$ cat src/rtl/sd_sec_arbiter_pkg.sv
// Shared constants and sequencer state encoding for the SD sector arbiter.
package sd_arb_pkg;

  localparam int unsigned BUSY_TIMEOUT = 1024;
  localparam int unsigned SECTOR_BYTES = 512;
  localparam int unsigned ADDR_W       = 32;
  localparam int unsigned NUM_CLIENTS  = 2;

  typedef enum logic [5:0] {
    ST_WAIT_INIT = 6'b000001,
    ST_IDLE      = 6'b000010,
    ST_START     = 6'b000100,
    ST_WAIT_HI   = 6'b001000,
    ST_WAIT_LO   = 6'b010000,
    ST_GAP       = 6'b100000
  } state_t;

endpackage

$ cat src/rtl/sd_sec_arbiter_if.sv
// Client request/response and sector-engine handshake bundle for sd_sec_arbiter.
interface sd_sec_arbiter_if #(
  parameter int unsigned CNT_W = 16
);
  import sd_arb_pkg::*;

  logic                   sd_init_done;

  logic                   c0_req;
  logic                   c0_wr;
  logic [ADDR_W-1:0]      c0_addr;
  logic [CNT_W-1:0]       c0_cnt;
  logic                   c0_ack;
  logic                   c0_done;
  logic                   c0_err;

  logic                   c1_req;
  logic                   c1_wr;
  logic [ADDR_W-1:0]      c1_addr;
  logic [CNT_W-1:0]       c1_cnt;
  logic                   c1_ack;
  logic                   c1_done;
  logic                   c1_err;

  logic                   rd_start_en;
  logic [ADDR_W-1:0]      rd_sec_addr;
  logic                   rd_busy;
  logic                   wr_start_en;
  logic [ADDR_W-1:0]      wr_sec_addr;
  logic                   wr_busy;

  logic [NUM_CLIENTS-1:0] grant;

  // Arbiter side.
  modport master (
    input  sd_init_done,
    input  c0_req, c0_wr, c0_addr, c0_cnt,
    output c0_ack, c0_done, c0_err,
    input  c1_req, c1_wr, c1_addr, c1_cnt,
    output c1_ack, c1_done, c1_err,
    output rd_start_en, rd_sec_addr,
    input  rd_busy,
    output wr_start_en, wr_sec_addr,
    input  wr_busy,
    output grant
  );

  // Clients and engines.
  modport slave (
    output sd_init_done,
    output c0_req, c0_wr, c0_addr, c0_cnt,
    input  c0_ack, c0_done, c0_err,
    output c1_req, c1_wr, c1_addr, c1_cnt,
    input  c1_ack, c1_done, c1_err,
    input  rd_start_en, rd_sec_addr,
    output rd_busy,
    input  wr_start_en, wr_sec_addr,
    output wr_busy,
    input  grant
  );

endinterface

$ cat src/rtl/sd_sec_arbiter_sel.sv
// Two-way request selector with one-hot grant.
// SD_ARB_RR_EN selects round-robin; otherwise client 0 has fixed priority.
module sd_arb_sel
  import sd_arb_pkg::*;
(
  input  logic                   clk,
  input  logic                   rst_n,
  input  logic [NUM_CLIENTS-1:0] req,
  input  logic                   update,
  output logic [NUM_CLIENTS-1:0] gnt_c
);

`ifdef SD_ARB_RR_EN
  logic last;

  // Index of the last granted client; reset value lets client 0 win first.
  always_ff @(posedge clk) begin
    if (!rst_n) begin
      last <= 1'b1;
    end else if (update && (|gnt_c)) begin
      last <= gnt_c[1];
    end
  end

  always_comb begin
    gnt_c = '0;
    if (req == 2'b11) begin
      gnt_c = last ? 2'b01 : 2'b10;
    end else begin
      gnt_c = req;
    end
  end
`else
  logic unused_rr;
  assign unused_rr = ^{clk, rst_n, update};

  always_comb begin
    gnt_c = '0;
    if (req[0]) begin
      gnt_c = 2'b01;
    end else if (req[1]) begin
      gnt_c = 2'b10;
    end
  end
`endif

endmodule

$ cat src/rtl/sd_sec_arbiter.sv
// Shares one SD sector read/write engine between two clients, issuing one start
// pulse per sector with an idle gap. SD_ARB_RR_EN enables round-robin arbitration.
module sd_sec_arbiter
  import sd_arb_pkg::*;
#(
  parameter int unsigned GAP_CYCLES = 255,
  parameter int unsigned CNT_W      = 16
)(
  input  logic             clk,
  input  logic             rst_n,
  sd_sec_arbiter_if.master bus
);

  localparam int unsigned TMO_W = $clog2(BUSY_TIMEOUT);
  localparam int unsigned GAP_W = (GAP_CYCLES > 1) ? $clog2(GAP_CYCLES) : 1;

  state_t                 state;
  logic                   owner;
  logic                   cur_wr;
  logic [ADDR_W-1:0]      cur_addr;
  logic [CNT_W-1:0]       rem;
  logic [TMO_W-1:0]       tmo;
  logic [GAP_W-1:0]       gap_cnt;
  logic [NUM_CLIENTS-1:0] ack_q;
  logic [NUM_CLIENTS-1:0] done_q;
  logic [NUM_CLIENTS-1:0] err_q;
  logic [NUM_CLIENTS-1:0] grant_q;
  logic                   rd_start_q;
  logic                   wr_start_q;
  logic [ADDR_W-1:0]      rd_addr_q;
  logic [ADDR_W-1:0]      wr_addr_q;

  logic [NUM_CLIENTS-1:0] req_c;
  logic [NUM_CLIENTS-1:0] sel_c;
  logic [NUM_CLIENTS-1:0] own_c;
  logic                   accept_c;
  logic                   busy_c;
  logic                   last_c;

  assign req_c    = {bus.c1_req, bus.c0_req};
  assign accept_c = (state == ST_IDLE) && (|req_c);
  assign own_c    = owner ? 2'b10 : 2'b01;
  assign busy_c   = cur_wr ? bus.wr_busy : bus.rd_busy;
  assign last_c   = (rem == CNT_W'(1));

  sd_arb_sel u_sel (
    .clk    (clk),
    .rst_n  (rst_n),
    .req    (req_c),
    .update (accept_c),
    .gnt_c  (sel_c)
  );

  // Sector sequencer; all client and engine outputs are registered here.
  always_ff @(posedge clk) begin
    if (!rst_n) begin
      state      <= ST_WAIT_INIT;
      owner      <= 1'b0;
      cur_wr     <= 1'b0;
      cur_addr   <= '0;
      rem        <= '0;
      tmo        <= '0;
      gap_cnt    <= '0;
      ack_q      <= '0;
      done_q     <= '0;
      err_q      <= '0;
      grant_q    <= '0;
      rd_start_q <= 1'b0;
      wr_start_q <= 1'b0;
      rd_addr_q  <= '0;
      wr_addr_q  <= '0;
    end else begin
      ack_q      <= '0;
      done_q     <= '0;
      err_q      <= '0;
      rd_start_q <= 1'b0;
      wr_start_q <= 1'b0;
      case (state)
        ST_WAIT_INIT: begin
          if (bus.sd_init_done) begin
            state <= ST_IDLE;
          end
        end
        ST_IDLE: begin
          if (|sel_c) begin
            owner    <= sel_c[1];
            cur_wr   <= sel_c[1] ? bus.c1_wr   : bus.c0_wr;
            cur_addr <= sel_c[1] ? bus.c1_addr : bus.c0_addr;
            rem      <= sel_c[1] ? bus.c1_cnt  : bus.c0_cnt;
            ack_q    <= sel_c;
            grant_q  <= sel_c;
            state    <= ST_START;
          end
        end
        ST_START: begin
          // A zero-length request completes without touching the engine.
          if (rem == '0) begin
            done_q  <= own_c;
            grant_q <= '0;
            state   <= ST_IDLE;
          end else begin
            rd_start_q <= ~cur_wr;
            wr_start_q <= cur_wr;
            rd_addr_q  <= cur_wr ? '0 : cur_addr;
            wr_addr_q  <= cur_wr ? cur_addr : '0;
            tmo        <= '0;
            state      <= ST_WAIT_HI;
          end
        end
        ST_WAIT_HI: begin
          if (busy_c) begin
            state <= ST_WAIT_LO;
          end else if (tmo == TMO_W'(BUSY_TIMEOUT - 1)) begin
            done_q  <= own_c;
            err_q   <= own_c;
            grant_q <= '0;
            state   <= ST_IDLE;
          end else begin
            tmo <= tmo + TMO_W'(1);
          end
        end
        ST_WAIT_LO: begin
          if (!busy_c) begin
            cur_addr <= cur_addr + ADDR_W'(1);
            rem      <= rem - CNT_W'(1);
            if (last_c) begin
              done_q  <= own_c;
              grant_q <= '0;
              state   <= ST_IDLE;
            end else if (GAP_CYCLES > 1) begin
              gap_cnt <= GAP_W'(1);
              state   <= ST_GAP;
            end else if (!bus.sd_init_done) begin
              done_q  <= own_c;
              err_q   <= own_c;
              grant_q <= '0;
              state   <= ST_WAIT_INIT;
            end else begin
              state <= ST_START;
            end
          end
        end
        ST_GAP: begin
          // Card loss is only acted on at a sector boundary.
          if (gap_cnt == GAP_W'(GAP_CYCLES - 1)) begin
            if (!bus.sd_init_done) begin
              done_q  <= own_c;
              err_q   <= own_c;
              grant_q <= '0;
              state   <= ST_WAIT_INIT;
            end else begin
              state <= ST_START;
            end
          end else begin
            gap_cnt <= gap_cnt + GAP_W'(1);
          end
        end
        default: begin
          state <= ST_WAIT_INIT;
        end
      endcase
    end
  end

  assign bus.c0_ack      = ack_q[0];
  assign bus.c1_ack      = ack_q[1];
  assign bus.c0_done     = done_q[0];
  assign bus.c1_done     = done_q[1];
  assign bus.c0_err      = err_q[0];
  assign bus.c1_err      = err_q[1];
  assign bus.rd_start_en = rd_start_q;
  assign bus.wr_start_en = wr_start_q;
  assign bus.rd_sec_addr = rd_addr_q;
  assign bus.wr_sec_addr = wr_addr_q;
  assign bus.grant       = grant_q;

endmodule
$ cat src/flat_wrapper.sv
// flat-port wrapper written by rule: the top's interface ports become plain ports
module sd_sec_arbiter_flat import sd_arb_pkg::*;
#(
  parameter int unsigned GAP_CYCLES = 255,
  parameter int unsigned CNT_W      = 16
)
  (clk, rst_n, bus_sd_init_done, bus_c0_req, bus_c0_wr, bus_c0_addr, bus_c0_cnt, bus_c0_ack, bus_c0_done, bus_c0_err, bus_c1_req, bus_c1_wr, bus_c1_addr, bus_c1_cnt, bus_c1_ack, bus_c1_done, bus_c1_err, bus_rd_start_en, bus_rd_sec_addr, bus_rd_busy, bus_wr_start_en, bus_wr_sec_addr, bus_wr_busy, bus_grant);
  sd_sec_arbiter_if #(.CNT_W(CNT_W)) bus_i ();
  input  logic clk;
  input  logic rst_n;
  input wire logic [$bits(bus_i.sd_init_done)-1:0] bus_sd_init_done;
  input wire logic [$bits(bus_i.c0_req)-1:0] bus_c0_req;
  input wire logic [$bits(bus_i.c0_wr)-1:0] bus_c0_wr;
  input wire logic [$bits(bus_i.c0_addr)-1:0] bus_c0_addr;
  input wire logic [$bits(bus_i.c0_cnt)-1:0] bus_c0_cnt;
  output wire logic [$bits(bus_i.c0_ack)-1:0] bus_c0_ack;
  output wire logic [$bits(bus_i.c0_done)-1:0] bus_c0_done;
  output wire logic [$bits(bus_i.c0_err)-1:0] bus_c0_err;
  input wire logic [$bits(bus_i.c1_req)-1:0] bus_c1_req;
  input wire logic [$bits(bus_i.c1_wr)-1:0] bus_c1_wr;
  input wire logic [$bits(bus_i.c1_addr)-1:0] bus_c1_addr;
  input wire logic [$bits(bus_i.c1_cnt)-1:0] bus_c1_cnt;
  output wire logic [$bits(bus_i.c1_ack)-1:0] bus_c1_ack;
  output wire logic [$bits(bus_i.c1_done)-1:0] bus_c1_done;
  output wire logic [$bits(bus_i.c1_err)-1:0] bus_c1_err;
  output wire logic [$bits(bus_i.rd_start_en)-1:0] bus_rd_start_en;
  output wire logic [$bits(bus_i.rd_sec_addr)-1:0] bus_rd_sec_addr;
  input wire logic [$bits(bus_i.rd_busy)-1:0] bus_rd_busy;
  output wire logic [$bits(bus_i.wr_start_en)-1:0] bus_wr_start_en;
  output wire logic [$bits(bus_i.wr_sec_addr)-1:0] bus_wr_sec_addr;
  input wire logic [$bits(bus_i.wr_busy)-1:0] bus_wr_busy;
  output wire logic [$bits(bus_i.grant)-1:0] bus_grant;
  assign bus_i.sd_init_done = bus_sd_init_done;
  assign bus_i.c0_req = bus_c0_req;
  assign bus_i.c0_wr = bus_c0_wr;
  assign bus_i.c0_addr = bus_c0_addr;
  assign bus_i.c0_cnt = bus_c0_cnt;
  assign bus_c0_ack = bus_i.c0_ack;
  assign bus_c0_done = bus_i.c0_done;
  assign bus_c0_err = bus_i.c0_err;
  assign bus_i.c1_req = bus_c1_req;
  assign bus_i.c1_wr = bus_c1_wr;
  assign bus_i.c1_addr = bus_c1_addr;
  assign bus_i.c1_cnt = bus_c1_cnt;
  assign bus_c1_ack = bus_i.c1_ack;
  assign bus_c1_done = bus_i.c1_done;
  assign bus_c1_err = bus_i.c1_err;
  assign bus_rd_start_en = bus_i.rd_start_en;
  assign bus_rd_sec_addr = bus_i.rd_sec_addr;
  assign bus_i.rd_busy = bus_rd_busy;
  assign bus_wr_start_en = bus_i.wr_start_en;
  assign bus_wr_sec_addr = bus_i.wr_sec_addr;
  assign bus_i.wr_busy = bus_wr_busy;
  assign bus_grant = bus_i.grant;
  sd_sec_arbiter #(.GAP_CYCLES(GAP_CYCLES), .CNT_W(CNT_W)) u_core (.clk(clk), .rst_n(rst_n), .bus(bus_i));
endmodule
$ cat config.mk
export PLATFORM = asap7
export DESIGN_NAME = sd_sec_arbiter_flat
export DESIGN_NICKNAME = d
export VERILOG_FILES = /design/src/rtl/sd_sec_arbiter_pkg.sv /design/src/rtl/sd_sec_arbiter_if.sv /design/src/rtl/sd_sec_arbiter_sel.sv /design/src/rtl/sd_sec_arbiter.sv /design/src/flat_wrapper.sv
export SDC_FILE = /design/constraint.sdc
export NUM_CORES = 1
export LEC_CHECK = 0
export BUFFER_PORTS_ARGS = -buffer_cell BUFx2_ASAP7_75t_R
export CORE_MARGIN = 2.5
export CORE_UTILIZATION = 57
export CORNER = WC
export DETAILED_ROUTE_END_ITERATION = 6
export GPL_TIMING_DRIVEN = 0
export PLACE_DENSITY = 0.83
export SYNTH_ARGS = -nofsm -noshare
export SYNTH_HDL_FRONTEND = slang
export SYNTH_SLANG_ARGS = --single-unit
$ cat constraint.sdc
# times in ps, capacitances in fF
create_clock -name clk -period 570 [get_ports clk]
set_clock_uncertainty 5 [all_clocks]
set_input_delay 57 -clock clk [delete_from_list [all_inputs] [get_ports clk]]
set_output_delay 57 -clock clk [all_outputs]
set_load 5 [all_outputs]
Yosys cells after proc, flatten, opt, wreduce, memory -nomap -nowiden
Index checks and enable logic that the tools add are counted.

word-level totals
  register bits after elaboration = 148
  input port bits = 105
  output and inout port bits = 74
  word-level logic and storage cells = 112

operators by class
  add/sub/neg operators = 4
  equal/unequal tests = 23
  multiplexer cells = 51
  bitwise logic cells = 4
  reduce and logical (&&, ||, !) cells = 15

operators with widths
  operator                                             number
  2-to-1 mux 32 bit                                    5
  case mux 32 bit (2 select lines)                     1
  2-to-1 mux 16 bit                                    3
  2-to-1 mux 6 bit                                     7
  2-to-1 mux 2 bit                                     18
  case mux 6 bit (6 select lines)                      1
  adder 32 x 1 -> 32 bit (second input constant)       1
  case mux 16 bit (2 select lines)                     1
  2-to-1 mux 10 bit                                    3
  2-to-1 mux 8 bit                                     3
  case mux 10 bit (2 select lines)                     1
  != test 2 bit (second input constant)                9
  == test 16 x 1 -> 1 bit (second input constant)      1
  zero test 16 bit                                     1
  case mux 8 bit (2 select lines)                      1
  subtractor 16 x 1 -> 16 bit (second input constant)  1
  adder 10 x 1 -> 10 bit (second input constant)       1
  == test 10 bit (second input constant)               1
  case mux 2 bit (5 select lines)                      1
  AND reduction 9 bit                                  1
  adder 8 x 1 -> 8 bit (second input constant)         1
  == test 8 bit (second input constant)                1
  != test 2 x 1 -> 1 bit (second input constant)       4
  case mux 2 bit (4 select lines)                      1
  other kinds (20)                                     29

Longest topological paths before layout
Gate-level depths: netlist (run 1).

  depth in word-level cells = 5
  mapped depth = 10

Cells and area by module
From an unflattened synthesis (run 1), not the netlist that was laid out.

unflattened totals
  cells, all modules = 1,006
  area, all modules = 121.058 um^2

by module, submodules not included
  module          instances  cells an instance  area each (um^2)  seq. area each (um^2)
  sd_sec_arbiter  1          1,003              120.781           43.157
  sd_arb_sel      1          3                  0.277             0.000

Least setup slack after synthesis (run 1)
Ideal clock, no wire load.

  kind = flip-flop to flip-flop
  from = register u_core.cur_addr[3]
  to = register u_core.cur_addr[31]
  library setup time = 27.3 ps
  arrival = 495.2 ps
  data required time = 537.7 ps
  slack = 42.5 ps
  cell stages (with the launch flop) = 8
  period minus slack after synthesis = 527.5 ps
  cells stage by stage = DFFHQNx1 OR4x1 OR3x2 OR2x2 OR5x1 XOR2x2 OA211x2 BUFx3

between the ends
  longest elaborated chain between the ends = 3

ends and longest elaborated chain
  what                              RTL line               source
  start: declaration                sd_sec_arbiter.sv:20   logic [ADDR_W-1:0] cur_addr;
  start signal: assignment          sd_sec_arbiter.sv:88   cur_addr <= sel_c[1] ? bus.c1_addr : bus.c0_addr;
  start signal: assignment          sd_sec_arbiter.sv:124  cur_addr <= cur_addr + ADDR_W'(1);
  adder 32 x 1 -> 32 bit            sd_sec_arbiter.sv:124
  2-to-1 mux 32 bit                 sd_sec_arbiter.sv:123  if (!busy_c) begin
  case mux 32 bit (2 select lines)  sd_sec_arbiter.sv:78   case (state)

Every way passes these cells. The select of a mux whose other input is x is not followed.
A chain may end at the register's enable or synchronous reset.

Worst setup path in the final report (run 1)
  from = register u_core.state[1]
  to = register u_core.cur_addr[19]

between the ends
  longest elaborated chain between the ends = 3

ends and longest elaborated chain
  what                                                              RTL line              source
  start: declaration                                                sd_sec_arbiter.sv:17  state_t state;
  start signal: assignment                                          sd_sec_arbiter.sv:57  state <= ST_WAIT_INIT;
  start signal: assignment                                          sd_sec_arbiter.sv:81  state <= ST_IDLE;
  start signal: assignment                                          sd_sec_arbiter.sv:92  state <= ST_START;
  == test 6 x 2 -> 1 bit or == test 6 x 5 -> 1 bit (tied branches)  n/a
  != test 2 bit (no line) or nonzero test 2 bit (tied branches)     n/a
  AND reduction 3 bit (no line)                                     n/a

Parallel ways exist; a longest one is shown, timed or not.

==> qor.csv, run 1 <==
stage;metric;value;unit
die;Rows;53;
die;Core ar.;207.1;um^2
sta;setup ws final;0.9309;ps
sta;RSZ-0062 raised after global routing;yes;
place;gp weighted congestion;0.6271;
clock_network;CTS Root Cell;BUFx4;
die;Die X-Extent;19.52;um
pwr;Sequential Power Share;0.408;
die;IO Count;179;
place;PortBufs;178;
setup_path;Max FO, Critical Path;10;
setup_path;Critical Path AT;680;ps
place;worst slack, placed;0.9324;ps
routing;DR vias;10650;
sta;Period minus WS final;569.1;ps
routing;WL M2;1100;um
logic_synthesis;post-synth top area share;0.3590;
min_path;Hold Crit Class;in -> reg;
routing;initial DRC count;394;
sta;worst relative slew slack;0.4661;
sta;Setup TNS Final;0;ps
die;die area;381.1;um^2
sta;final setup fails;0;
logic_synthesis;post-synthesis net count;1125;
global_route;largest net degree at the start of global routing;17;
setup_path;Critical Path End Type;flip-flop;
final_layout;Filler cells;1069;
routing;Total Routed Length;3580;um
routing;Top Layer Used;M6;
clock_network;maximum clock insertion buffer count;2;
pwr;worst vdd ir;2704;uV
routing;M4 wire len;609;um
routing;First-pass DRT Iterations;4;
global_route;first-pass GRT wire length;5261;um
routing;routed len/inst;2.652;um
pwr;Gate power share;0.171;
die;Initial Util;0.5805;
place;Final HPWL DP;2771;um
logic_synthesis;Cell variety after synth;32;
final_layout;share of cells above drive strength 1;0.4035;
global_route;number of global-route vias before repair;9354;
sta;maximum clock frequency;1757;MHz
sta;actual slew at the worst max-slew pin;170.8;ps
pwr;pwr dens;4495;nW/um^2
logic_synthesis;largest cells by area after synthesis;DFFHQNx1, BUFx2, AO21x1, AND3x1, AO32x1;
logic_synthesis;Syn Area/Cell;0.1179;um^2
job;Max-Cap Viols;0;
pwr;P_int;0.0004733;W
pwr;Clk pwr share;0.421;
logic_synthesis;YS warnings;1;
status;outcome;completed;
clock_network;TritonCTS Buffers;17;
clock_network;# clock sinks;148;
clock_network;clock slew at reported path FFs;26;ps
routing;M3 WL;1662;um
logic_synthesis;Async SR Flop Fraction;0;
setup_path;CP startpoint kind;flip-flop;
logic_synthesis;Yosys reg bits;148;
logic_synthesis;most common cell in the netlist;DFFHQNx1;
logic_synthesis;Synth top cells by count;DFFHQNx1, INVx1, BUFx2;
pwr;switching power;0.0001746;W
die;chip height;19.52;um
clock_network;H-tree level count;4;
final_layout;Area Overhead vs Synth;20.29;%
final_layout;Final nets;1336;
clock_network;latest clock arrival within the worst-skew pair;127;ps
sta;final hold vios;0;
pwr;leakage;2008;nW
logic_synthesis;Yosys top cell by area;DFFHQNx1;
clock_network;CTS tree;done;
sta;Slew Limit Fails;0;
sta;Tcrit/Tclk final;0.9984;
setup_path;critical path class;reg -> reg;
routing;DRC;0;
setup_path;flop-to-flop setup slack;0.9;ps
routing;via density per instance;7.890;
final_layout;ANT cells;0;
pwr;Sw Share;0.2687;
setup_path;Worst Path Required;681;ps
routing;Final ANT Viol Nets;0;
logic_synthesis;register area share after synthesis;0.3590;
logic_synthesis;main flop type after synthesis;DFFHQNx1;
logic_synthesis;Cell Area, Synth;120.2;um^2
global_route;gr ovfl total;0;
logic_synthesis;cells after synthesis;1020;
global_route;Global Route Usage Sum;0.1090;
timing repair:
action | in CTS | in global routing
hold endpoints to repair | 6 | 0
setup endpoints to repair | 36 | 49
hold buffers | 5 | 0
resized for setup | 0 | 6
setup buffers | 2 | 7
cloned | 0 | 0
per-layer routing:
layer / vias to the layer above / global-route usage
M1: 3957 / -
M2: 5465 / 0.2203
M3: 1059 / 0.2158
M4: 168 / 0.05789
M5: 2 / 0.03825
M6: 0 / 0
M7: - / 0
worst max-delay path: stages, from the launching register on:
cell      delay (ps)
DFFHQNx1         111
BUFx3             45
NAND2x1           16
OR4x1             66
BUFx2             59
BUFx2             67
BUFx2             65
AND2x2            44
OA211x2           47
BUFx2             30
cell type report:
cell class,instances,area [um^2],area share
flip-flops and latches,148,43.16,0.2984
clock inverters,10,1.968,0.01361
inverters,139,6.094,0.04215
multi-input cells,587,60.19,0.4162
clock buffers,22,5.234,0.03620
repair buffers,192,14.01,0.09689
well taps,106,3.091,0.02138
plain buffers,146,10.86,0.07512
path summary, 6_finish.rpt:
path,start,cells past startpoint,end
max,u_core.state[1],9,u_core.cur_addr[19]
min reg2reg,u_core.bus.rd_sec_addr[17],1,u_core.bus.rd_sec_addr[17]
max reg2reg,u_core.state[1],9,u_core.cur_addr[19]
min,bus_c0_req,4,u_core.bus.grant[0]
logic make-up after synthesis:
kind of cell	synth area share
flops	0.3590
compound gates	0.2995
buf+inv	0.1406
xor+xnor	0.006671
simple gates	0.1943
sequential cells by signal, indices dropped and copies added (netlist names):
register,flops
u_core.bus.rd_sec_addr,32
u_core.bus.wr_sec_addr,32
u_core.cur_addr,32
u_core.rem,16
u_core.tmo,10
u_core.gap_cnt,8
u_core.state,6
u_core.ack_q,2
u_core.bus.grant,2
u_core.done_q,2
u_core.err_q,2
u_core.bus.rd_start_en,1
u_core.bus.wr_start_en,1
u_core.cur_wr,1
u_core.owner,1
stage by stage:
| stage | cell area, um^2 | instances | utilization | total power, W | hold slack [ps] |
|---|---|---|---|---|---|
| floorplan | 120.2 | 1020 | - | 0.0003534 | 55.91 |
| global placement | 136.3 | 1304 | 0.6581 | 0.0003779 | 71.90 |
| detailed placement | 136.3 | 1304 | 0.6581 | 0.0003789 | 72.72 |
| CTS | 144.0 | 1343 | 0.6953 | 0.0006447 | 4.652 |
| global route | 144.6 | 1350 | 0.6983 | 0.0006607 | 3.727 |
| finish | 144.6 | 1350 | 0.6983 | 0.0006500 | 6.918 |
placed cells by master (no fill, tap or decap), types with 4 or more instances in the layout:
master / netlist / routed
BUFx24: 0 / 4
NAND2x1: 41 / 41
DFFHQNx1: 148 / 148
AND4x1: 19 / 18
OAI22x1: 25 / 25
AOI211x1: 7 / 7
INVx1: 138 / 138
OAI21x1: 12 / 12
OR4x1: 20 / 19
AND2x2: 22 / 22
AO22x1: 5 / 5
BUFx3: 8 / 13
OR3x1: 25 / 25
AO21x1: 103 / 103
BUFx10: 0 / 16
AOI21x1: 29 / 29
INVx5: 0 / 4
OA21x2: 50 / 50
BUFx2: 137 / 324
NOR2x1: 18 / 18
OR2x2: 16 / 16
AO32x1: 55 / 55
AO221x1: 5 / 5
OA211x2: 32 / 32
OR5x1: 10 / 10
AND3x1: 78 / 78
power by group through the flow:
stage,Combinational [W],Clock (W),Sequential [W]
final,0.000111,0.000274,0.000265
after detailed placement,0.000105,0,0.000274
after CTS,0.000106,0.000273,0.000266
after floorplan,0.0000807,0,0.000273
after global routing,0.000114,0.000281,0.000266
after global placement,0.000104,0,0.000274
Note: power is estimated with default switching activity, not from simulation.
==> run 2, diff against run 1 <==
--- a/config.mk
+++ b/config.mk
@@ -5,9 +5,10 @@
 export SDC_FILE = /design/constraint.sdc
 export NUM_CORES = 1
 export LEC_CHECK = 0
+export ABC_AREA = 1
 export BUFFER_PORTS_ARGS = -buffer_cell BUFx2_ASAP7_75t_R
 export CORE_MARGIN = 2.5
-export CORE_UTILIZATION = 57
+export CORE_UTILIZATION = 58
 export CORNER = WC
 export DETAILED_ROUTE_END_ITERATION = 6
 export GPL_TIMING_DRIVEN = 0
==> run 2 against run 1 <==
Effect of this change: hold slack got worse by 2.0 ps; clock power rose by 11%; die area rose by 7.2%; power rose by 9.1%; worst setup slack improved by 20 ps; via count rose by 3.3%; register-to-register slack improved by 20 ps; utilization rose by 0.58 points; combinational power rose by 20%; sequential power rose by 2%; clock-buffer cell count rose by 6; critical endpoint is now u_core.bus.wr_sec_addr[0]; largest cell class unchanged; largest power group unchanged.
==> qor.csv, run 2 <==
stage;metric;value;unit
routing;M4 wire len;569;um
final_layout;Area Overhead vs Synth;17.85;%
clock_network;H-tree level count;4;
routing;initial DRC count;276;
global_route;first-pass GRT wire length;5401;um
clock_network;TritonCTS Buffers;17;
logic_synthesis;Async SR Flop Fraction;0;
global_route;gr ovfl total;0;
final_layout;Post-Layout Cell Count;1500;
logic_synthesis;XOR/XNOR share of the synthesized area;0.01913;
pwr;pwr dens;4486;nW/um^2
global_route;Global Route Usage Sum;0.1047;
logic_synthesis;largest family of logic cells by synthesized area;simple AND/OR/NAND/NOR gates;
logic_synthesis;Synth top cells by count;INVx1, AO21x1, DFFHQNx1;
die;die area;408.4;um^2
final_layout;ANT cells;0;
setup_path;Max FO, Critical Path;10;
logic_synthesis;most common cell in the netlist;INVx1;
global_route;largest net degree at the start of global routing;17;
logic_synthesis;largest cells by area after synthesis;DFFHQNx1, AO21x1, NAND2x1, AND3x1, AOI21x1;
pwr;leakage;2078;nW
routing;DR vias;11000;
sta;actual slew at the worst max-slew pin;185.7;ps
die;Rows;55;
logic_synthesis;simple logic cell fraction of the synthesized area;0.3190;
routing;WL M2;1245;um
logic_synthesis;Cell Area, Synth;134.2;um^2
sta;worst relative slew slack;0.4198;
pwr;Design Power;0.0007092;W
sta;Period minus WS final;548.8;ps
logic_synthesis;main flop type after synthesis;DFFHQNx1;
die;Initial Util;0.5975;
job;Max-Cap Viols;0;
clock_network;CTS Root Cell;BUFx4;
logic_synthesis;cells after synthesis;1176;
routing;routed len/inst;2.421;um
place;Final HPWL DP;2848;um
logic_synthesis;post-synthesis net count;1281;
routing;Total Routed Length;3631;um
final_layout;most frequent cells in the layout;BUFx2, INVx1, AO21x1;
routing;M3 WL;1648;um
die;IO Count;179;
logic_synthesis;Syn Area/Cell;0.1141;um^2
routing;via density per instance;7.334;
pwr;worst vdd ir;3087;uV
setup_path;critical path class;reg -> reg;
final_layout;Final nets;1483;
global_route;number of global-route vias before repair;9782;
sta;Tcrit/Tclk final;0.9627;
logic_synthesis;post-synthesis adder-cell area fraction;0;
sta;maximum clock frequency;1822;MHz
sta;final hold vios;0;
final_layout;Final Util;0.7041;
clock_network;latest clock arrival within the worst-skew pair;127;ps
clock_network;# clock sinks;148;
die;Die X-Extent;20.21;um
logic_synthesis;register area share after synthesis;0.3217;
logic_synthesis;post-synth top area share;0.3217;
clock_network;maximum clock insertion buffer count;2;
setup_path;CP startpoint kind;flip-flop;
routing;First-pass DRT Iterations;4;
clock_network;CTS tree;done;
logic_synthesis;Compound-Gate Fraction of Synth Area;0.2456;
place;Cells after DPL;1463;
logic_synthesis;Yosys top cell by area;DFFHQNx1;
final_layout;most common cell after layout, fill and taps aside;BUFx2;
place;PortBufs;177;
min_path;Hold Crit Class;in -> reg;
logic_synthesis;YS warnings;1;
clock_network;clock slew at reported path FFs;24;ps
logic_synthesis;Yosys reg bits;148;
sta;final setup fails;0;
die;Core ar.;224.5;um^2
routing;DRC;0;
routing;Final ANT Viol Nets;0;
clock_network;post-cts resize count;0;
logic_synthesis;Cell variety after synth;30;
setup_path;Critical Path AT;647;ps
setup_path;Worst Path Required;668;ps
final_layout;share of cells above drive strength 1;0.2849;
place;gp weighted congestion;0.6040;
die;chip height;20.21;um
setup_path;Critical Path End Type;flip-flop;
sta;Setup TNS Final;0;ps
status;outcome;completed;
sta;RSZ-0062 raised after global routing;no;
sta;Slew Limit Fails;0;
run 2: cell count changes after synthesis, moves of 30 or more:
cell / change
NAND3x1: +30
NAND2x1: +97
AO32x1: -55
AND3x1: +35
BUFx2: -85
AOI21x1: +39
AO21x1: +49
INVx1: +41
NOR2x1: +66
run 2: repair_timing:
| item | 4_1_cts | 5_1_grt |
|---|---|---|
| setup endpoints to repair | 0 | 1 |
| setup buffers | 0 | 2 |
| hold buffers | 4 | 0 |
| endpoints found under the hold margin | 9 | 0 |
run 2: kinds of logic after synthesis:
kind of cell	count (synthesis)
XOR/XNOR	16
AO/OA/AOI/OAI	321
flip-flops	148
buffers and inverters	243
AND/OR/NAND/NOR	448
run 2: path summary, 6_finish.rpt:
| check | start | endpoint | slack (ps) | cells past startpoint |
|---|---|---|---|---|
| min reg2reg | u_core.bus.grant[1] | u_core.bus.grant[1] | 90 | 3 |
| max | u_core.rem[1] | u_core.bus.wr_sec_addr[0] | 21 | 7 |
| max reg2reg | u_core.rem[1] | u_core.bus.wr_sec_addr[0] | 21 | 7 |
| min | bus_c1_wr | u_core.cur_wr | 5 | 3 |
run 2: area by class of cell:
class	instances	area (um^2)
buffer	62	4.724
clock buffer	28	6.926
clock inverter	3	0.4666
fill	1187	66.44
inverter	181	7.961
multi-input combinational	785	78.31
sequential	148	43.16
tap	110	3.208
timing repair buffer	183	13.34
run 2: routing by layer:
layer | vias to the layer above | track usage
M1 | 4234 | -
M3 | 843 | 0.2003
M5 | 2 | 0.03153
M2 | 5790 | 0.2313
M6 | 0 | 0
M7 | - | 0
M4 | 132 | 0.04802
run 2: worst max-delay path, cell delays in order, from the launching register on:
cell      delay, ps
DFFHQNx1         94
NAND2x1          31
NOR2x1           58
NAND2x1          55
OAI21x1         104
BUFx2            95
AND3x1           53
AO21x1           26
run 2: report_power, final:
group	internal [W]	leakage [nW]	total (W)	switching [W]
sequential	0.000260	375	0.000271	0.0000108
combinational	0.0000551	1550	0.000133	0.0000765
clock	0.000207	152	0.000305	0.0000984
run 2: metrics by stage:
| step | setup WS (ps) | hold WS (ps) | instance area [um^2] |
|---|---|---|---|
| 5_1_grt | 1.261 | 0.8831 | 158.1 |
| 3_3_place_gp | 32.86 | 84.25 | 150.3 |
| 2_1_floorplan | 82.83 | 71.81 | 134.2 |
| 3_5_place_dp | 24.78 | 83.78 | 150.3 |
| 4_1_cts | 23.51 | 1.314 | 157.9 |
| 6_report | 21.24 | 4.880 | 158.1 |
==> run 3, diff against run 2 <==
--- a/config.mk
+++ b/config.mk
@@ -7,6 +7,7 @@
 export LEC_CHECK = 0
 export ABC_AREA = 1
 export BUFFER_PORTS_ARGS = -buffer_cell BUFx2_ASAP7_75t_R
+export CORE_ASPECT_RATIO = 1.1
 export CORE_MARGIN = 2.5
 export CORE_UTILIZATION = 58
 export CORNER = WC
==> run 3 against run 2 <==
Effect of this change: first-iteration DRC count grew 25%; power fell by 12%; sequential power about the same; register-to-register slack better by 7 ps; global-route usage decreased by 0.25 points; via count decreased by 0.21%; largest cell class unchanged; wire length is 2.2% lower; design area fell by 1.0%; critical path depth grew 3; clock-buffer cell count is 8 lower; sequential share of layout area rose by 0.29 points; fmax rose by 1.2%.
==> qor.csv, run 3 (synthesis results as in run 2) <==
stage;metric;value;unit
routing;via density per instance;7.280;
routing;First-pass DRT Iterations;4;
clock_network;maximum clock insertion buffer count;2;
setup_path;CP startpoint kind;flip-flop;
global_route;number of global-route vias before repair;10050;
sta;maximum clock frequency;1844;MHz
sta;RSZ-0062 raised after global routing;no;
setup_path;Max FO, Critical Path;10;
clock_network;# clock sinks;148;
pwr;pwr dens;3976;nW/um^2
clock_network;CTS tree;done;
die;chip height;20.95;um
sta;Period minus WS final;542.2;ps
place;PortBufs;177;
clock_network;TritonCTS Buffers;17;
die;Initial Util;0.5942;
die;Core ar.;225.8;um^2
setup_path;crit path from;u_core.state[3];
die;die area;408.5;um^2
pwr;leakage;2022;nW
pwr;worst vdd ir;1999;uV
clock_network;CTS Root Cell;BUFx4;
sta;actual slew at the worst max-slew pin;176.5;ps
place;gp weighted congestion;0.5826;
global_route;M4 Track Usage GR;0.03346;
routing;DR vias;10980;
routing;routed len/inst;2.354;um
final_layout;most frequent cells in the layout;BUFx2, INVx1, AO21x1;
min_path;HP Start;bus_c0_cnt[6];
sta;Tcrit/Tclk final;0.9512;
place;Final HPWL DP;2859;um
final_layout;share of cells above drive strength 1;0.2859;
sta;final setup fails;0;
global_route;first-pass GRT wire length;5336;um
job;Max-Cap Viols;0;
die;Die X-Extent;19.50;um
setup_path;Critical Path End Type;flip-flop;
final_layout;Area Overhead vs Synth;16.62;%
final_layout;ANT cells;0;
global_route;gr ovfl total;0;
final_layout;Final nets;1484;
sta;Fin Hold WS;4.622;ps
min_path;Hold Crit Class;in -> reg;
global_route;M3 GRT Util;0.2132;
status;outcome;completed;
setup_path;r2r startpoint;u_core.state[3];
routing;initial DRC count;344;
routing;Total Routed Length;3550;um
sta;final hold vios;0;
global_route;grt M2 use;0.2094;
global_route;largest net degree at the start of global routing;17;
setup_path;Critical Path AT;639;ps
sta;worst relative slew slack;0.4484;
clock_network;post-cts resize count;0;
sta;Slew Limit Fails;0;
sta;Setup TNS Final;0;ps
setup_path;critical path class;reg -> reg;
routing;Final ANT Viol Nets;0;
final_layout;most common cell after layout, fill and taps aside;BUFx2;
routing;DRC;0;
global_route;Global Route Usage Sum;0.1022;
clock_network;latest clock arrival within the worst-skew pair;128;ps
die;IO Count;179;
setup_path;Worst Path Required;666;ps
global_route;gr busiest metal;M3;
clock_network;clock slew at reported path FFs;26;ps
clock_network;H-tree level count;4;
die;Rows;58;
-- run 3: changes by cell type in the layout (fill, tap and decap cells not counted) --
cell          delta
BUFx10           -3
INVx5            +4
INVx3            +2
BUFx24           -6
BUFx2            +3
CKINVDCx5p33     +2
INVx6            +1
BUFx4f           -1
-- run 3: area by class of cell --
class                      count  area, um^2
multi-input combinational    785       78.31
sequential                   148       43.16
buffer                        62       4.724
timing repair buffer         184       13.41
tap                          116       3.383
fill                        1231       69.34
clock inverter                12       1.779
inverter                     181       7.961
clock buffer                  20       3.718
-- run 3: metrics by stage --
stage | total power (W) | std cells | cell area (um^2) | utilization | setup slack [ps]
floorplan | 0.0003823 | 1176 | 134.2 | - | 82.83
global placement | 0.0004072 | 1469 | 150.4 | 0.6663 | 28.84
detailed placement | 0.0004088 | 1469 | 150.4 | 0.6663 | 24.87
CTS | 0.0006201 | 1506 | 156.3 | 0.6922 | 22.58
global route | 0.0006356 | 1508 | 156.4 | 0.6929 | 13.04
finish | 0.0006220 | 1508 | 156.4 | 0.6929 | 27.81
-- run 3: worst paths after layout --
check / to / slack (ps) / cells after the start
max: u_core.cur_addr[15] / 28 / 10
min: u_core.rem[6] / 5 / 4
max reg2reg: u_core.cur_addr[15] / 28 / 10
min reg2reg: u_core.tmo[9] / 87 / 1
-- run 3: critical path: stages, from the launching register on --
cell	delay [ps]
DFFHQNx1	106
NAND2x2	42
NOR2x2	43
NAND2x1	30
BUFx3	53
INVx2	29
BUFx2	61
BUFx3	65
OAI21x1	30
OAI21x1	20
AOI21x1	23
-- run 3: what timing repair did --
action | in CTS | in global routing
setup buffers | 0 | 2
endpoints found under the setup margin | 0 | 1
hold buffers | 5 | 0
endpoints found under the hold margin | 8 | 0
-- run 3: per-layer routing --
metal  vias to the layer above  share of wire  wire, um
M7                           -        0.00028         1
M6                           2              0         0
M5                           2          0.062       220
M4                         160           0.12       422
M3                         742           0.48      1715
M2                        5835           0.33      1189
M1                        4237              -         -
-- run 3: report_power, final --
group | leakage (nW) | total [W] | switching [W] | internal, W
Clock | 94.8 | 0.000219 | 0.000104 | 0.000115
Sequential | 375 | 0.000271 | 0.0000107 | 0.000260
Combinational | 1550 | 0.000132 | 0.0000753 | 0.0000552
Total | 2020 | 0.000622 | 0.000190 | 0.000430
